--- config.mk ---
export PLATFORM = asap7
export DESIGN_NAME = dmem_rmw_port
export DESIGN_NICKNAME = d
export VERILOG_FILES = /design/src/rtl/dmem_rmw_port_pkg.sv /design/src/rtl/dmem_rmw_port_lane_align.sv /design/src/rtl/dmem_rmw_port.sv
export SDC_FILE = /design/constraint.sdc
export NUM_CORES = 1
export LEC_CHECK = 0
export BUFFER_PORTS_ARGS = -buffer_cell BUFx4_ASAP7_75t_R
export CORE_UTILIZATION = 42
export CORNER = BC
export CTS_CLUSTER_SIZE = 40
export DETAILED_ROUTE_END_ITERATION = 8
export PLACE_DENSITY_LB_ADDON = 0.08
export SYNTH_ARGS = -nofsm -noshare
export SYNTH_HDL_FRONTEND = slang
export SYNTH_SLANG_ARGS = --single-unit
--- constraint.sdc ---
# times in ps, capacitances in fF
create_clock -name clk -period 585 [get_ports clk]
set_input_delay 175.5 -clock clk [delete_from_list [all_inputs] [get_ports clk]]
set_output_delay 175.5 -clock clk [all_outputs]
set_load 5 [all_outputs]
--- src/rtl/dmem_rmw_port_pkg.sv ---
// Shared funct3 codes, FSM state encoding and the request legality rule
// for the RV32I data-memory load/store front-end.
package dmem_rmw_port_pkg;

  localparam logic [2:0] F3_B  = 3'd0;
  localparam logic [2:0] F3_H  = 3'd1;
  localparam logic [2:0] F3_W  = 3'd2;
  localparam logic [2:0] F3_BU = 3'd4;
  localparam logic [2:0] F3_HU = 3'd5;

  typedef enum logic [2:0] {
    S_IDLE = 3'd0,
    S_RD   = 3'd1,
    S_MRG  = 3'd2,
    S_WR   = 3'd3,
    S_ERR  = 3'd4
  } state_e;

  // Stores only allow B/H/W; loads add BU/HU. H needs even, W word alignment.
  function automatic logic req_legal(input logic we, input logic [2:0] f3,
                                     input logic [1:0] a);
    logic ok;
    ok = 1'b0;
    case (f3)
      F3_B:    ok = 1'b1;
      F3_BU:   ok = !we;
      F3_H:    ok = !a[0];
      F3_HU:   ok = !we && !a[0];
      F3_W:    ok = (a == 2'b00);
      default: ok = 1'b0;
    endcase
    return ok;
  endfunction

endpackage

--- src/rtl/dmem_rmw_port_lane_align.sv ---
// Lane logic: extract + sign/zero extend the addressed lane for loads, and
// merge store data into the addressed lane of the old word for SB/SH.
module dmem_lane_align
  import dmem_rmw_port_pkg::*;
(
  input  logic [2:0]  funct3_i,
  input  logic [1:0]  addr_lo_i,
  input  logic [31:0] word_i,
  input  logic [31:0] wdata_i,
  output logic [31:0] load_o,
  output logic [31:0] merge_o
);

  logic [7:0]  byte_v;
  logic [15:0] half_v;

  always_comb begin
    byte_v = 8'h00;
    case (addr_lo_i)
      2'd0: byte_v = word_i[7:0];
      2'd1: byte_v = word_i[15:8];
      2'd2: byte_v = word_i[23:16];
      2'd3: byte_v = word_i[31:24];
      default: byte_v = 8'h00;
    endcase
    half_v = addr_lo_i[1] ? word_i[31:16] : word_i[15:0];
  end

  always_comb begin
    load_o = word_i;
    case (funct3_i)
      F3_B:    load_o = {{24{byte_v[7]}}, byte_v};
      F3_BU:   load_o = {24'h000000, byte_v};
      F3_H:    load_o = {{16{half_v[15]}}, half_v};
      F3_HU:   load_o = {16'h0000, half_v};
      default: load_o = word_i;
    endcase
  end

  // Only the addressed lane changes; the rest of the old word passes through.
  always_comb begin
    merge_o = word_i;
    case (funct3_i)
      F3_B: begin
        case (addr_lo_i)
          2'd0: merge_o[7:0]   = wdata_i[7:0];
          2'd1: merge_o[15:8]  = wdata_i[7:0];
          2'd2: merge_o[23:16] = wdata_i[7:0];
          2'd3: merge_o[31:24] = wdata_i[7:0];
          default: merge_o = word_i;
        endcase
      end
      F3_H: begin
        if (addr_lo_i[1]) merge_o[31:16] = wdata_i[15:0];
        else              merge_o[15:0]  = wdata_i[15:0];
      end
      default: merge_o = wdata_i;
    endcase
  end

endmodule

--- src/rtl/dmem_rmw_port.sv ---
// Load/store front-end for a single-port synchronous word BRAM: sub-word
// stores become read-modify-write, loads are lane-extracted and extended.
module dmem_rmw_port
  import dmem_rmw_port_pkg::*;
#(
  parameter int DEPTH_LOG = 8,
  parameter int DEPTH     = 256
) (
  input  logic                 clk,
  input  logic                 resetb,
  input  logic                 req_valid,
  output logic                 req_ready,
  input  logic                 req_we,
  input  logic [2:0]           req_funct3,
  input  logic [31:0]          req_addr,
  input  logic [31:0]          req_wdata,
  output logic                 rsp_valid,
  output logic                 rsp_err,
  output logic [31:0]          rsp_rdata,
  output logic [DEPTH_LOG-1:0] mem_addr,
  output logic                 mem_en,
  output logic [31:0]          mem_di,
  input  logic [31:0]          mem_do,
  output state_e               dbg_state
);

  if (DEPTH != (1 << DEPTH_LOG)) begin : g_bad_depth
    $error("DEPTH must equal 2**DEPTH_LOG");
  end

  // Handshake: a request transfers on a posedge where req_valid & req_ready;
  // req_ready is a register that is high only while idle. rsp_valid is a
  // single-cycle pulse with no back-pressure.

  state_e                state_q, state_d;
  logic                  ready_q, ready_d;
  logic                  we_q;
  logic [2:0]            f3_q;
  logic [DEPTH_LOG+1:0]  addr_q;
  logic [31:0]           wdata_q;
  logic                  accept;
  logic [31:0]           load_data;
  logic [31:0]           merge_data;
  logic                  unused_addr_hi;

  // Upper address bits wrap modulo DEPTH words and are deliberately dropped.
  assign unused_addr_hi = ^req_addr[31:DEPTH_LOG+2];

  assign accept    = req_valid && ready_q;
  assign req_ready = ready_q;
  assign dbg_state = state_q;

  always_comb begin
    state_d = state_q;
    case (state_q)
      S_IDLE: begin
        if (accept) begin
          if (!req_legal(req_we, req_funct3, req_addr[1:0])) state_d = S_ERR;
          else if (req_we && req_funct3 == F3_W)             state_d = S_WR;
          else                                                state_d = S_RD;
        end
      end
      S_RD:    state_d = S_MRG;
      S_MRG:   state_d = S_IDLE;
      S_WR:    state_d = S_IDLE;
      S_ERR:   state_d = S_IDLE;
      default: state_d = S_IDLE;
    endcase
    ready_d = (state_d == S_IDLE);
  end

  always_ff @(posedge clk or negedge resetb) begin
    if (!resetb) begin
      state_q <= S_IDLE;
      ready_q <= 1'b0;
      we_q    <= 1'b0;
      f3_q    <= 3'd0;
      addr_q  <= '0;
      wdata_q <= 32'h0;
    end else begin
      state_q <= state_d;
      ready_q <= ready_d;
      if (accept) begin
        we_q    <= req_we;
        f3_q    <= req_funct3;
        addr_q  <= req_addr[DEPTH_LOG+1:0];
        wdata_q <= req_wdata;
      end
    end
  end

  dmem_lane_align u_align (
    .funct3_i  (f3_q),
    .addr_lo_i (addr_q[1:0]),
    .word_i    (mem_do),
    .wdata_i   (wdata_q),
    .load_o    (load_data),
    .merge_o   (merge_data)
  );

  always_comb begin
    mem_addr  = addr_q[DEPTH_LOG+1:2];
    mem_en    = 1'b0;
    mem_di    = 32'h0;
    rsp_valid = 1'b0;
    rsp_err   = 1'b0;
    rsp_rdata = 32'h0;
    case (state_q)
      S_ERR: begin
        rsp_valid = 1'b1;
        rsp_err   = 1'b1;
      end
      S_WR: begin
        mem_en    = 1'b1;
        mem_di    = wdata_q;
        rsp_valid = 1'b1;
      end
      S_MRG: begin
        rsp_valid = 1'b1;
        if (we_q) begin
          mem_en = 1'b1;
          mem_di = merge_data;
        end else begin
          rsp_rdata = load_data;
        end
      end
      default: ;
    endcase
  end

endmodule

--- asap7_excerpts/config.mk ---
# From asap7/config.mk (excerpt)
# The design's config.mk overrides what is set with ?=.
export DONT_USE_CELLS          = *x1p*_ASAP7* *xp*_ASAP7*
export DONT_USE_CELLS          += SDF* ICG*
export PLACE_DENSITY ?= 0.60
export MIN_ROUTING_LAYER       ?= M2
export MIN_CLK_ROUTING_LAYER   ?= M4
export MAX_ROUTING_LAYER       ?= M7
--- asap7_excerpts/tech.lef ---
# From asap7/lef/asap7_tech_1x_201209.lef (excerpt)
LAYER M1
  TYPE ROUTING ;
  DIRECTION VERTICAL ;
  PITCH 0.036 ;
  WIDTH 0.018 ;
END M1
LAYER M2
  TYPE ROUTING ;
  DIRECTION HORIZONTAL ;
  WIDTH 0.018 ;
  PITCH 0.045 0.036 ;
END M2
LAYER M3
  TYPE ROUTING ;
  DIRECTION VERTICAL ;
  PITCH 0.036 ;
  WIDTH 0.018 ;
END M3
LAYER M4
  TYPE ROUTING ;
  DIRECTION HORIZONTAL ;
  PITCH 0.048 ;
  WIDTH 0.024 ;
END M4
LAYER M5
  TYPE ROUTING ;
  DIRECTION VERTICAL ;
  PITCH 0.048 ;
  WIDTH 0.024 ;
END M5
LAYER M6
  TYPE ROUTING ;
  DIRECTION HORIZONTAL ;
  PITCH 0.064 ;
  WIDTH 0.032 ;
END M6
LAYER M7
  TYPE ROUTING ;
  DIRECTION VERTICAL ;
  PITCH 0.064 ;
  WIDTH 0.032 ;
  TYPE ROUTING ;
  DIRECTION VERTICAL ;
END M7
# From asap7/lef/asap7sc7p5t_28_R_1x_220121a.lef (excerpt)
SITE asap7sc7p5t
  CLASS CORE ;
  SIZE 0.054 BY 0.270 ;
END asap7sc7p5t
--- asap7_excerpts/setRC.tcl ---
# From asap7/setRC.tcl (excerpt)
# Resistance in kohm and capacitance in fF, per um of wire. Final timing uses extracted values instead.
set_layer_rc -layer M2 -resistance 4.62311E-02 -capacitance 1.84542E-01
set_layer_rc -layer M3 -resistance 3.63251E-02 -capacitance 1.53955E-01
set_layer_rc -layer M4 -resistance 2.03083E-02 -capacitance 1.89434E-01
set_layer_rc -layer M5 -resistance 1.93005E-02 -capacitance 1.71593E-01
set_layer_rc -layer M6 -resistance 1.18619E-02 -capacitance 1.76146E-01
set_layer_rc -layer M7 -resistance 1.25311E-02 -capacitance 1.47030E-01
set_wire_rc -signal -resistance 3.23151E-02 -capacitance 1.73323E-01
set_wire_rc -clock -resistance 5.13971E-02 -capacitance 1.44549E-01
--- asap7_excerpts/cells.lib ---
/* Parts of the Liberty data used for synthesis and timing (excerpt, values as in the source). It
   holds, for a selection of cell families, the type with the most instances after synthesis (run
   1). Some cells of the worst setup path after layout (run 1) are included. Some of that path's
   arcs have their delay table, in full. All files have the units and conditions of the first. Other
   cells, attributes and tables are omitted. */
/* asap7/lib/NLDM/asap7sc7p5t_AO_RVT_FF_nldm_211120.lib.gz */
library (asap7sc7p5t_AO_RVT_FF_nldm_211120) {
  delay_model : table_lookup;
  capacitive_load_unit (1,ff);
  leakage_power_unit : "1pW";
  time_unit : "1ps";
  voltage_unit : "1V";
  nom_temperature : 0;
  nom_voltage : 0.77;
  operating_conditions (PVT_0P77V_0C) {
    process : 1;
    temperature : 0;
    voltage : 0.77;
  }
  cell (AO21x1_ASAP7_75t_R) {
    area : 0.08748;
    leakage_power () {
      value : 82.0151;
    }
    pin (Y) {
      direction : output;
      function : "(A1 * A2) + (B)";
    }
    pin (A1) {
      direction : input;
      capacitance : 0.620008;
    }
    pin (A2) {
      direction : input;
      capacitance : 0.634173;
    }
    pin (B) {
      direction : input;
      capacitance : 0.634463;
    }
  }
}
/* asap7/lib/NLDM/asap7sc7p5t_INVBUF_RVT_FF_nldm_220122.lib.gz */
library (asap7sc7p5t_INVBUF_RVT_FF_nldm_211120) {
  cell (INVx1_ASAP7_75t_R) {
    area : 0.04374;
    leakage_power () {
      value : 32.6162;
    }
    pin (Y) {
      direction : output;
      function : "!A";
    }
    pin (A) {
      direction : input;
      capacitance : 0.683716;
    }
  }
}
/* asap7/lib/NLDM/asap7sc7p5t_OA_RVT_FF_nldm_211120.lib.gz */
library (asap7sc7p5t_OA_RVT_FF_nldm_211120) {
  lu_table_template (delay_template_7x7_x1) {
    variable_1 : input_net_transition;
    variable_2 : total_output_net_capacitance;
  }
  cell (OA21x2_ASAP7_75t_R) {
    area : 0.10206;
    pin (Y) {
      direction : output;
      function : "(A1 * B) + (A2 * B)";
      timing () {
        related_pin : "A1";
        timing_sense : positive_unate;
        timing_type : combinational;
        cell_fall (delay_template_7x7_x1) {
          index_1 ("5, 10, 20, 40, 80, 160, 320");
          index_2 ("1.44, 2.88, 5.76, 11.52, 23.04, 46.08, 92.16");
          values ( \
            "16.9888, 19.4744, 23.5925, 30.8285, 44.4644, 71.2803, 124.764", \
            "18.0556, 20.5361, 24.6566, 31.9028, 45.534, 72.3642, 125.871", \
            "20.2547, 22.7275, 26.8179, 34.0033, 47.6281, 74.5127, 127.923", \
            "23.7309, 26.284, 30.5035, 37.8566, 51.5199, 78.3427, 131.831", \
            "29.0106, 31.7012, 36.047, 43.5237, 57.2979, 84.1206, 137.581", \
            "36.7434, 39.6477, 44.2654, 51.9074, 65.7758, 92.7177, 146.326", \
            "48.0763, 51.3305, 56.2412, 64.256, 78.4745, 105.434, 158.912" \
          );
        }
      }
    }
    pin (A1) {
      direction : input;
      capacitance : 0.618357;
    }
    pin (A2) {
      direction : input;
      capacitance : 0.64849;
    }
    pin (B) {
      direction : input;
      capacitance : 0.636321;
    }
  }
}
/* asap7/lib/NLDM/asap7sc7p5t_SIMPLE_RVT_FF_nldm_211120.lib.gz */
library (asap7sc7p5t_SIMPLE_RVT_FF_nldm_250407) {
  lu_table_template (delay_template_7x7) {
    variable_1 : input_net_transition;
    variable_2 : total_output_net_capacitance;
  }
  cell (AND2x2_ASAP7_75t_R) {
    area : 0.08748;
    pin (Y) {
      direction : output;
      function : "(A * B)";
      timing () {
        related_pin : "B";
        timing_sense : positive_unate;
        timing_type : combinational;
        cell_fall (delay_template_7x7) {
          index_1 ("5, 10, 20, 40, 80, 160, 320");
          index_2 ("1.44, 2.88, 5.76, 11.52, 23.04, 46.08, 92.16");
          values ( \
            "13.9294, 16.1726, 19.993, 26.9498, 40.448, 67.2566, 120.767", \
            "15.5715, 17.8149, 21.6388, 28.6146, 42.1023, 68.8939, 122.448", \
            "18.7696, 20.9977, 24.8384, 31.8057, 45.2973, 72.1149, 125.675", \
            "23.5796, 25.9486, 29.8863, 36.932, 50.426, 77.243, 130.764", \
            "30.38, 32.9329, 37.0757, 44.2087, 57.7727, 84.57, 138.107", \
            "40.1348, 43.0062, 47.404, 54.7516, 68.3536, 95.1079, 148.678", \
            "54.5025, 57.6843, 62.6229, 70.5026, 84.3015, 110.899, 164.382" \
          );
        }
      }
    }
    pin (A) {
      direction : input;
      capacitance : 0.565527;
    }
    pin (B) {
      direction : input;
      capacitance : 0.577011;
    }
  }
  cell (AND3x1_ASAP7_75t_R) {
    area : 0.08748;
    cell_leakage_power : 64.4823;
    leakage_power () {
      value : 64.4823;
    }
    pin (Y) {
      direction : output;
      function : "(A * B * C)";
    }
    pin (A) {
      direction : input;
      capacitance : 0.653322;
    }
    pin (B) {
      direction : input;
      capacitance : 0.612447;
    }
    pin (C) {
      direction : input;
      capacitance : 0.645417;
    }
  }
}
/* asap7/lib/NLDM/asap7sc7p5t_SEQ_RVT_FF_nldm_220123.lib */
library (asap7sc7p5t_SEQ_RVT_FF_nldm_220123) {
  cell (DFFASRHQNx1_ASAP7_75t_R) {
    area : 0.37908;
    leakage_power () {
      value : 190.671;
    }
    pin (QN) {
      direction : output;
      function : "IQN";
    }
    pin (CLK) {
      direction : input;
      capacitance : 0.503152;
    }
    pin (D) {
      direction : input;
      capacitance : 0.623429;
    }
    pin (RESETN) {
      direction : input;
      capacitance : 0.802909;
    }
    pin (SETN) {
      direction : input;
      capacitance : 1.16446;
    }
    ff (IQN,IQNN) {
      clear : "!SETN";
      clocked_on : "CLK";
      next_state : "!D";
      preset : "!RESETN";
    }
  }
}
======== Use of the excerpt's cells after synthesis (run 1) ========
cells by type
  library cell                   number  total area (sq um)
  AO21x1                         75      6.561
  AND3x1                         61      5.336
  DFFASRHQNx1                    50      18.954
  INVx1                          48      2.100
  AND2x2                         39      3.412
  OA21x2                         33      3.368
  types not in the excerpt (28)  157     17.540
  all cells                      463     57.270

======== Cell delays on the worst setup path of the routed design (run 1) ========
Loads are pin plus wire capacitance. Wire resistance can move a delay away from a plain table lookup.
launch
  kind .................................... input-to-output
  arrival at the input port ............... 175.5 ps
arcs
  library cell  timing arc  edge in and out  input wire delay (ps)  input transition (ps)  output load (fF)  cell delay (ps)
  BUFx4         A->Y        fall->fall       0.1                    0.2                    2.21              16.9
  AND2x2        B->Y        fall->fall       0.3                    8.5                    0.74              14.0
  AO21x1        B->Y        fall->fall       0.1                    6.7                    2.86              21.2
  AND3x1        C->Y        fall->fall       0.1                    19.1                   0.70              15.6
  OA21x2        A2->Y       fall->fall       0.1                    7.9                    12.36             30.0
  OA21x2        A1->Y       fall->fall       4.4                    40.3                   0.80              22.6
  BUFx4         A->Y        fall->fall       0.1                    9.0                    5.30              22.0
end of the path
  data arrival time ....................... 323.5 ps
  data required time ...................... 409.5 ps
  setup slack ............................. 86.0 ps

==> impl_metrics.py, run 1 <==
metrics = {
    "floorplan": {
        "die_y_microns": 13.7,
        "die-area_sq_um": 187,
        "num_io_pins": 182,
        "die-width_microns": 13.7,
        "core-area_sq_um": 132,
        "num_rows": 42,
        "initial_core_util": 0.435,
    },
    "route": {
        "ant_nets": 0,
        "wl_microns": 1690,
        "dr_total_vias": 5369,
        "via_per_inst": 7.43,
        "drc_errors": 0,
        "wl_per_cell_microns": 2.34,
        "drt_iter0_drc": 103,
        "drtPass1Iterations": 3,
    },
    "cells_and_area": {
        "finalNetCount": 741,
        "multi_input_area_sq_um": 32.5,
        "final-seq-area_sq_um": 19.0,
        "area_delta_synth_final_pct": 31.8,
        "final_layout_size_suffix_gt1_frac": 0.437,
        "fillerInstances": 753,
        "n_antenna_cell": 0,
        "fin_util": 0.573,
    },
    "timing": {
        "hold_slack_ps": 48.0,
        "finClkSkew_ps": 2.77,
        "worstMarginPinSlew_ps": 240,
        "setup_tns_ps": 0,
        "rsz0062_at_grt": "no",
        "slew_viol_final": 0,
        "relSlewSlack": 0.249,
        "setup_viol": 0,
        "fin_crit_ps": 499,
        "period_share": 0.853,
        "clock.fmax_mhz": 2000,
        "finalHoldViolations": 0,
    },
    "logic_synthesis": {
        "synthTopCellsByCount": "75 x AO21x1, 61 x AND3x1, 50 x DFFASRHQNx1",
        "synth_area_leaders": "DFFASRHQNx1 33%, AO21x1 11%, AND3x1 9.3%",
        "ys_seq_area_frac": 0.331,
        "synth_top_cell_area_share": 0.331,
        "synth.distinct_cells": 34,
        "synth_area_sq_um": 57.3,
        "syn_avg_cell_area_sq_um": 0.124,
        "synthArstFlopShare": 1.00,
        "syn_inst": 463,
        "yosys_warnings": 1,
        "synth.largest_area_cell": "DFFASRHQNx1",
        "synthFlopType": "DFFASRHQNx1",
        "ys_seq_elements": 50,
        "yosys.cell_count.top_type": "AO21x1",
    },
    "power": {
        "seqPwrFrac": 0.310,
        "net-switching-power_mw": 0.236,
        "power_density_mw_per_mm2": 7480,
        "leakage_nw": 44.2,
        "combPwrFrac": 0.570,
        "intPower_mw": 0.328,
        "pwr-share-clk": 0.120,
        "vdd_drop_max_v": 0.00188,
        "switching_share": 0.419,
    },
    "clock_tree": {
        "clk_path_buf_depth": 2,
        "postCtsSetupBuffers": 0,
        "clk_latency_ps": 44,
        "numCtsBuffers": 5,
        "cts_num_sinks": 50,
        "cts-root-buf": "BUFx4",
        "ctsHtreeMaxLevel": 2,
        "path_clk_slew_ps": 22,
        "cts_resized": 0,
        "cts_hold_buf": 0,
        "cts_tree": "built",
    },
    "outcome": {
        "status": "completed",
    },
    "worst_setup_path": {
        "crit_required_ps": 410,
        "cp-start-kind": "primary input",
        "cp.arrival_ps": 323,
        "path_max_fanout": 16,
        "endpoint_kind": "output port",
        "crit_type": "primary input to output port",
    },
    "global_routing": {
        "grt_start_max_net_pins": 51,
        "grt_pass1_wl_microns": 2570,
        "overflow": 0,
        "grt_pass1_vias": 4923,
        "grt_use_total": 0.110,
    },
    "placed_design": {
        "numPortBuffers": 159,
        "gp_congestion": 0.568,
        "dp_hpwl_microns": 1310,
    },
    "run": {
        "cap_viol_max_count": 0,
    },
    "min_path": {
        "holdCritPathClass": "flop to flop",
    },
}
-- flip-flops by register name (all words and copies together), names as in the netlist --
signal     count
wdata_q       32
addr_q        10
dbg_state      3
f3_q           3
req_ready      1
we_q           1
-- power by group through the flow --
stage	combinational [mW]	sequential [mW]	clock, mW
after floorplan	0.270	0.171	0
after global placement	0.318	0.178	0
after detailed placement	0.319	0.179	0
after CTS	0.321	0.175	0.0684
after global routing	0.335	0.177	0.0718
final	0.321	0.175	0.0677
-- critical path: stages --
cell,delay (ps)
BUFx4,17
AND2x2,14
AO21x1,21
AND3x1,16
OA21x2,30
OA21x2,23
BUFx4,22
-- layer usage --
layer	up-vias	track usage	wire [microns]
M1	1983	-	-
M2	2809	0.266	616
M3	492	0.202	732
M4	85	0.0379	256
M5	0	0.0348	85
M6	0	0	0
M7	-	0	0
-- kinds of logic (layout without fill, tap and decap cells) --
family                 after synthesis  count (layout)  share of synthesized area
AO/OA/AOI/OAI                      191             191                      0.365
AND/OR/NAND/NOR                    129             129                      0.202
buffers and inverters               92             219                      0.101
other                                1              50                   0.000764
flip-flops                          50              50                      0.331
-- layout by cell type, fill, tap and decap left out, drive strengths merged --
cell and count:
INV 52, NAND2 11, AND4 3, AND3 63
OR4 1, OAI22 1, OA21 33, AO32 26
OR2 3, AO221 3, AND5 1, OA211 1
AO222 6, AO22 29, DFFASRHQN 50, OAI21 1
BUF 167, AO21 77, AOI21 2, OR3 4
OA22 12, TIEHI 50, NOR2 3, AND2 40
-- per-stage QoR --
step	cells	setup slack (ps)	area [sq um]	power [mW]
CTS	723	86.6	75.5	0.564
detailed placement	715	86.7	74.7	0.498
finish	723	86.0	75.5	0.564
global placement	715	87.7	74.7	0.496
floorplan	512	126	59.4	0.441
global route	723	82.7	75.5	0.585
-- path summary, 6_finish.rpt --
kind | start | slack, ps | to | cells after the start
worst max register to register | req_ready | 313 | wdata_q[19] | 4
worst min register to register | addr_q[8] | 48 | addr_q[8] | 2
max in group asynchronous | resetb | 416 | wdata_q[0] | 1
worst min-delay path | addr_q[8] | 48 | addr_q[8] | 2
min in group asynchronous | resetb | 140 | addr_q[9] | 1
worst max-delay path | mem_do[15] | 86 | rsp_rdata[25] | 7
-- layout make-up --
cell class	count	share of cell area
Sequential cell	50	0.251
Timing Repair Buffer	161	0.217
Clock buffer	6	0.00773
Inverter	50	0.0298
Multi-Input combinational cell	320	0.430
Tie cell	50	0.0290
Clock inverter	2	0.00213
Tap cell	84	0.0325
(Power assumes the default switching activity.)
==> run 2: changes to the inputs <==
--- a/config.mk
+++ b/config.mk
@@ -11,6 +11,7 @@
 export CTS_CLUSTER_SIZE = 40
 export DETAILED_ROUTE_END_ITERATION = 8
 export PLACE_DENSITY_LB_ADDON = 0.08
+export REMOVE_ABC_BUFFERS = 1
 export SYNTH_ARGS = -nofsm -noshare
 export SYNTH_HDL_FRONTEND = slang
 export SYNTH_SLANG_ARGS = --single-unit
==> impl_metrics.py, run 2 (synthesis gave the netlist of run 1 again) <==
metrics = {
    "outcome": {
        "status": "completed",
    },
    "min_path": {
        "worstHoldPathCells": 2,
        "holdCritPathClass": "flop to flop",
        "hp-start": "wdata_q[16]",
        "min_to": "wdata_q[16]",
    },
    "route": {
        "drtPass1Iterations": 4,
        "drt_iter0_drc": 119,
        "ant_nets": 0,
        "via_per_inst": 7.37,
        "wl_microns": 1670,
        "wl_per_cell_microns": 2.31,
        "dr_total_vias": 5337,
        "drc_errors": 0,
    },
    "placed_design": {
        "dp_hpwl_microns": 1280,
        "dp_cells": 716,
        "numPortBuffers": 159,
        "gp_congestion": 0.565,
        "dpl_cell_area_sq_um": 74.8,
    },
    "timing": {
        "worstMarginPinSlew_ps": 166,
        "period_share": 0.851,
        "relSlewSlack": 0.480,
        "finClkSkew_ps": 3.84,
        "slew_viol_final": 0,
        "rsz0062_at_grt": "no",
        "setup_tns_ps": 0,
        "finalHoldViolations": 0,
        "clock.fmax_mhz": 2010,
        "fin_crit_ps": 498,
        "setup_viol": 0,
    },
    "floorplan": {
        "die-width_microns": 13.7,
        "die_y_microns": 13.7,
        "die-area_sq_um": 187,
        "initial_core_util": 0.435,
        "num_rows": 42,
        "num_io_pins": 182,
        "core-area_sq_um": 132,
    },
    "clock_tree": {
        "clk_latency_ps": 45,
        "cts-root-buf": "BUFx4",
        "clk_path_buf_depth": 2,
        "cts_num_sinks": 50,
        "postCtsSetupBuffers": 0,
        "path_clk_slew_ps": 23,
        "ctsHtreeMaxLevel": 2,
        "cts_hold_buf": 0,
        "cts_tree": "built",
        "numCtsBuffers": 5,
        "cts_resized": 0,
    },
    "worst_setup_path": {
        "endpoint_kind": "output port",
        "r2r_end": "we_q",
        "crit_type": "primary input to output port",
        "cp_slowest_cell": "OA21x2",
        "cp-start-kind": "primary input",
        "r2r_cells": 5,
        "worstPathCellList": "BUFx4 > AND2x2 > AO21x1 > AND3x1 > OA21x2 > OA21x2 > BUFx4",
        "crit_required_ps": 410,
        "cp.arrival_ps": 323,
        "cpPeakStageDelay_ps": 31,
        "path_max_fanout": 16,
        "r2r_start": "req_ready",
        "ff2ff_setup_slack_ps": 321,
    },
    "cells_and_area": {
        "layout_common_cells": "164 x BUFx4, 75 x AO21x1, 61 x AND3x1, 50 x DFFASRHQNx1, 50 x TIEHIx1",
        "finalNetCount": 742,
        "fillerInstances": 783,
        "stdcell_count": 724,
        "final_cell_area_sq_um": 75.7,
        "top_register": "wdata_q",
        "reg_top3": "wdata_q (32), addr_q (10)",
        "area_delta_synth_final_pct": 32.2,
        "largest_reg_flops": 32,
        "final_common_cell": "BUFx4",
        "fin_util": 0.575,
        "final_layout_size_suffix_gt1_frac": 0.438,
        "n_antenna_cell": 0,
    },
    "power": {
        "vdd_drop_max_v": 0.00268,
        "design_power_total_mw": 0.573,
        "leakage_nw": 44.4,
        "power_density_mw_per_mm2": 7570,
    },
    "global_routing": {
        "grt.busiest_layer": "M2",
        "m2_usage": 0.263,
        "grt_use_total": 0.107,
        "grt_start_max_net_pins": 51,
        "overflow": 0,
        "gr-usage-m4": 0.0459,
        "use_m3": 0.193,
        "grt_pass1_wl_microns": 2530,
        "grt_pass1_vias": 4797,
    },
    "run": {
        "cap_viol_max_count": 0,
    },
}
==> run 2: report_power, final <==
part | total (mW) | leakage (nW) | internal (mW) | switching [mW]
Combinational | 0.322 | 38.0 | 0.148 | 0.174
Clock | 0.0762 | 0.680 | 0.0309 | 0.0453
Sequential | 0.175 | 5.74 | 0.155 | 0.0202
==> run 2: how the worst max path moves through the flow <==
stage	start	slack, ps	endpoint	depth (start not counted)
after floorplan	mem_do[15]	131	rsp_rdata[16]	5
after global placement	mem_do[15]	88	rsp_rdata[26]	7
after detailed placement	mem_do[15]	87	rsp_rdata[26]	7
after CTS	mem_do[15]	87	rsp_rdata[26]	7
after global routing	mem_do[15]	81	rsp_rdata[26]	7
final	mem_do[15]	87	rsp_rdata[26]	7
==> run 2: metal layers <==
layer	vias to the layer above	share of wire	wire length, microns
M7	-	0	0
M6	0	0	0
M5	0	0.041	68
M4	69	0.17	277
M3	472	0.42	706
M2	2811	0.37	616
M1	1985	-	-
==> run 2: worst max-delay path, delay by kind of cell <==
kind / cells / cell delay, ps
compound gates: 3 / 74
simple gates: 2 / 30
buf+inv: 2 / 39
==> run 2: area by class of cell <==
cell class | instances | area (sq um) | area share
timing repair buffer | 162 | 16.5 | 0.218
multi-input combinational | 320 | 32.5 | 0.429
clock buffer | 6 | 0.685 | 0.00905
inverter | 50 | 2.25 | 0.0297
sequential | 50 | 19.0 | 0.250
tie | 50 | 2.19 | 0.0289
clock inverter | 2 | 0.190 | 0.00250
tap | 84 | 2.45 | 0.0324
==> run 2: metrics by stage <==
stage | worst slack [ps] | hold slack (ps)
floorplan | 131 | 45.9
global placement | 87.9 | 47.3
detailed placement | 87.0 | 47.4
CTS | 86.9 | 48.1
global route | 81.4 | 49.3
finish | 86.9 | 47.5
==> run 3: changes to the inputs <==
--- a/config.mk
+++ b/config.mk
@@ -6,7 +6,9 @@
 export NUM_CORES = 1
 export LEC_CHECK = 0
 export BUFFER_PORTS_ARGS = -buffer_cell BUFx4_ASAP7_75t_R
-export CORE_UTILIZATION = 42
+export CELL_PAD_IN_SITES_DETAIL_PLACEMENT = 1
+export CELL_PAD_IN_SITES_GLOBAL_PLACEMENT = 1
+export CORE_UTILIZATION = 41
 export CORNER = BC
 export CTS_CLUSTER_SIZE = 40
 export DETAILED_ROUTE_END_ITERATION = 8
==> impl_metrics.py, run 3 (synthesis gave the netlist of run 1 again) <==
metrics = {
    "floorplan": {
        "num_io_pins": 182,
        "die_y_microns": 13.8,
        "die-area_sq_um": 191,
        "num_rows": 43,
        "die-width_microns": 13.8,
        "core-area_sq_um": 137,
        "initial_core_util": 0.419,
    },
    "cells_and_area": {
        "reg_top3": "wdata_q (32), addr_q (10)",
        "final_cell_area_sq_um": 75.9,
        "top_register": "wdata_q",
        "finalNetCount": 742,
        "fillerInstances": 1049,
        "n_antenna_cell": 0,
        "area_delta_synth_final_pct": 32.5,
        "largest_reg_flops": 32,
        "layout_common_cells": "164 x BUFx4, 75 x AO21x1, 61 x AND3x1, 50 x DFFASRHQNx1, 50 x TIEHIx1",
        "final_layout_size_suffix_gt1_frac": 0.438,
        "final_common_cell": "BUFx4",
    },
    "timing": {
        "setup_viol": 0,
        "rsz0062_at_grt": "no",
        "fin_crit_ps": 499,
        "slew_viol_final": 0,
        "setup_ws_ps": 86.4,
        "finalHoldViolations": 0,
        "period_share": 0.852,
        "setup_tns_ps": 0,
        "hold_slack_ps": 47.4,
        "relSlewSlack": 0.475,
        "finClkSkew_ps": 3.78,
        "clock.fmax_mhz": 2010,
        "worstMarginPinSlew_ps": 168,
    },
    "clock_tree": {
        "numCtsBuffers": 5,
        "cts_num_sinks": 50,
        "ctsHtreeMaxLevel": 2,
        "postCtsSetupBuffers": 0,
        "clk_latency_ps": 45,
        "cts_hold_buf": 0,
        "cts_tree": "built",
        "path_clk_slew_ps": 21,
        "cts-root-buf": "BUFx4",
        "cts_resized": 0,
        "clk_path_buf_depth": 2,
    },
    "outcome": {
        "status": "completed",
    },
    "worst_setup_path": {
        "cp.arrival_ps": 323,
        "r2r_start": "req_ready",
        "endpoint_kind": "output port",
        "r2r_cells": 5,
        "r2r_end": "wdata_q[5]",
        "cp-start-kind": "primary input",
        "crit_type": "primary input to output port",
        "ff2ff_setup_slack_ps": 333,
        "worstSetupEndpoint": "rsp_rdata[29]",
        "path_max_fanout": 16,
        "setup.worst_path.start": "mem_do[15]",
        "crit_required_ps": 410,
    },
    "global_routing": {
        "grt_pass1_wl_microns": 2780,
        "grt_use_total": 0.114,
        "grt_pass1_vias": 5138,
        "overflow": 0,
        "grt_start_max_net_pins": 51,
    },
    "placed_design": {
        "place_ws_ps": 86.0,
        "numPortBuffers": 159,
        "dp_hpwl_microns": 1400,
        "dpl_cell_area_sq_um": 74.9,
        "gp_congestion": 0.564,
    },
    "route": {
        "drc_errors": 0,
        "dr_total_vias": 5444,
        "drtPass1Iterations": 4,
        "wl_microns": 1830,
        "via_per_inst": 7.50,
        "ant_nets": 0,
        "drt_iter0_drc": 140,
        "wl_per_cell_microns": 2.51,
    },
    "min_path": {
        "holdCritPathClass": "flop to flop",
    },
    "run": {
        "cap_viol_max_count": 0,
    },
    "power": {
        "power_density_mw_per_mm2": 7700,
        "design_power_total_mw": 0.585,
        "vdd_drop_max_v": 0.00255,
        "leakage_nw": 44.6,
    },
}
## run 3: changes by cell type in the layout (fill, tap and decap cells not counted), sizes merged
cell / change
INV: -1
BUF: +1
## run 3: cell type report
class	instances	area [sq um]	share of cell area
clock inverter	1	0.0875	0.00115
tap	86	2.51	0.0331
sequential	50	19.0	0.250
tie	50	2.19	0.0288
clock buffer	7	0.919	0.0121
multi-input combinational	320	32.5	0.428
inverter	50	2.25	0.0296
timing repair buffer	162	16.5	0.217
## run 3: critical path, cell delays in order
cell	delay (ps)
BUFx4	17
AND2x2	14
AO21x1	22
AND3x1	16
OA21x2	31
OA21x2	22
BUFx4	22
## run 3: worst min path at each step
stage	slack, ps	end	startpoint	cells after the start
2_1_floorplan	46	wdata_q[28]	wdata_q[28]	2
3_3_place_gp	47	wdata_q[20]	wdata_q[20]	2
3_5_place_dp	47	wdata_q[28]	wdata_q[28]	2
4_1_cts	48	wdata_q[28]	wdata_q[28]	2
5_1_grt	51	wdata_q[28]	wdata_q[28]	2
6_report	47	wdata_q[28]	wdata_q[28]	2
## run 3: routing by layer
metal / up-vias / GRT usage / wire length, microns
M1: 1985 / - / -
M7: - / 0 / 0
M6: 0 / 0 / 0
M2: 2935 / 0.271 / 685
M4: 72 / 0.0476 / 254
M3: 452 / 0.210 / 818
M5: 0 / 0.0316 / 66
## run 3: through the flow
stage | util | instances
2_1_floorplan | - | 470
3_3_place_gp | 0.548 | 718
3_5_place_dp | 0.548 | 718
4_1_cts | 0.555 | 726
5_1_grt | 0.555 | 726
6_report | 0.555 | 726
## run 3: power by group
part,internal (mW),switching (mW)
sequential,0.155,0.0208
clock,0.0409,0.0430
combinational,0.148,0.177
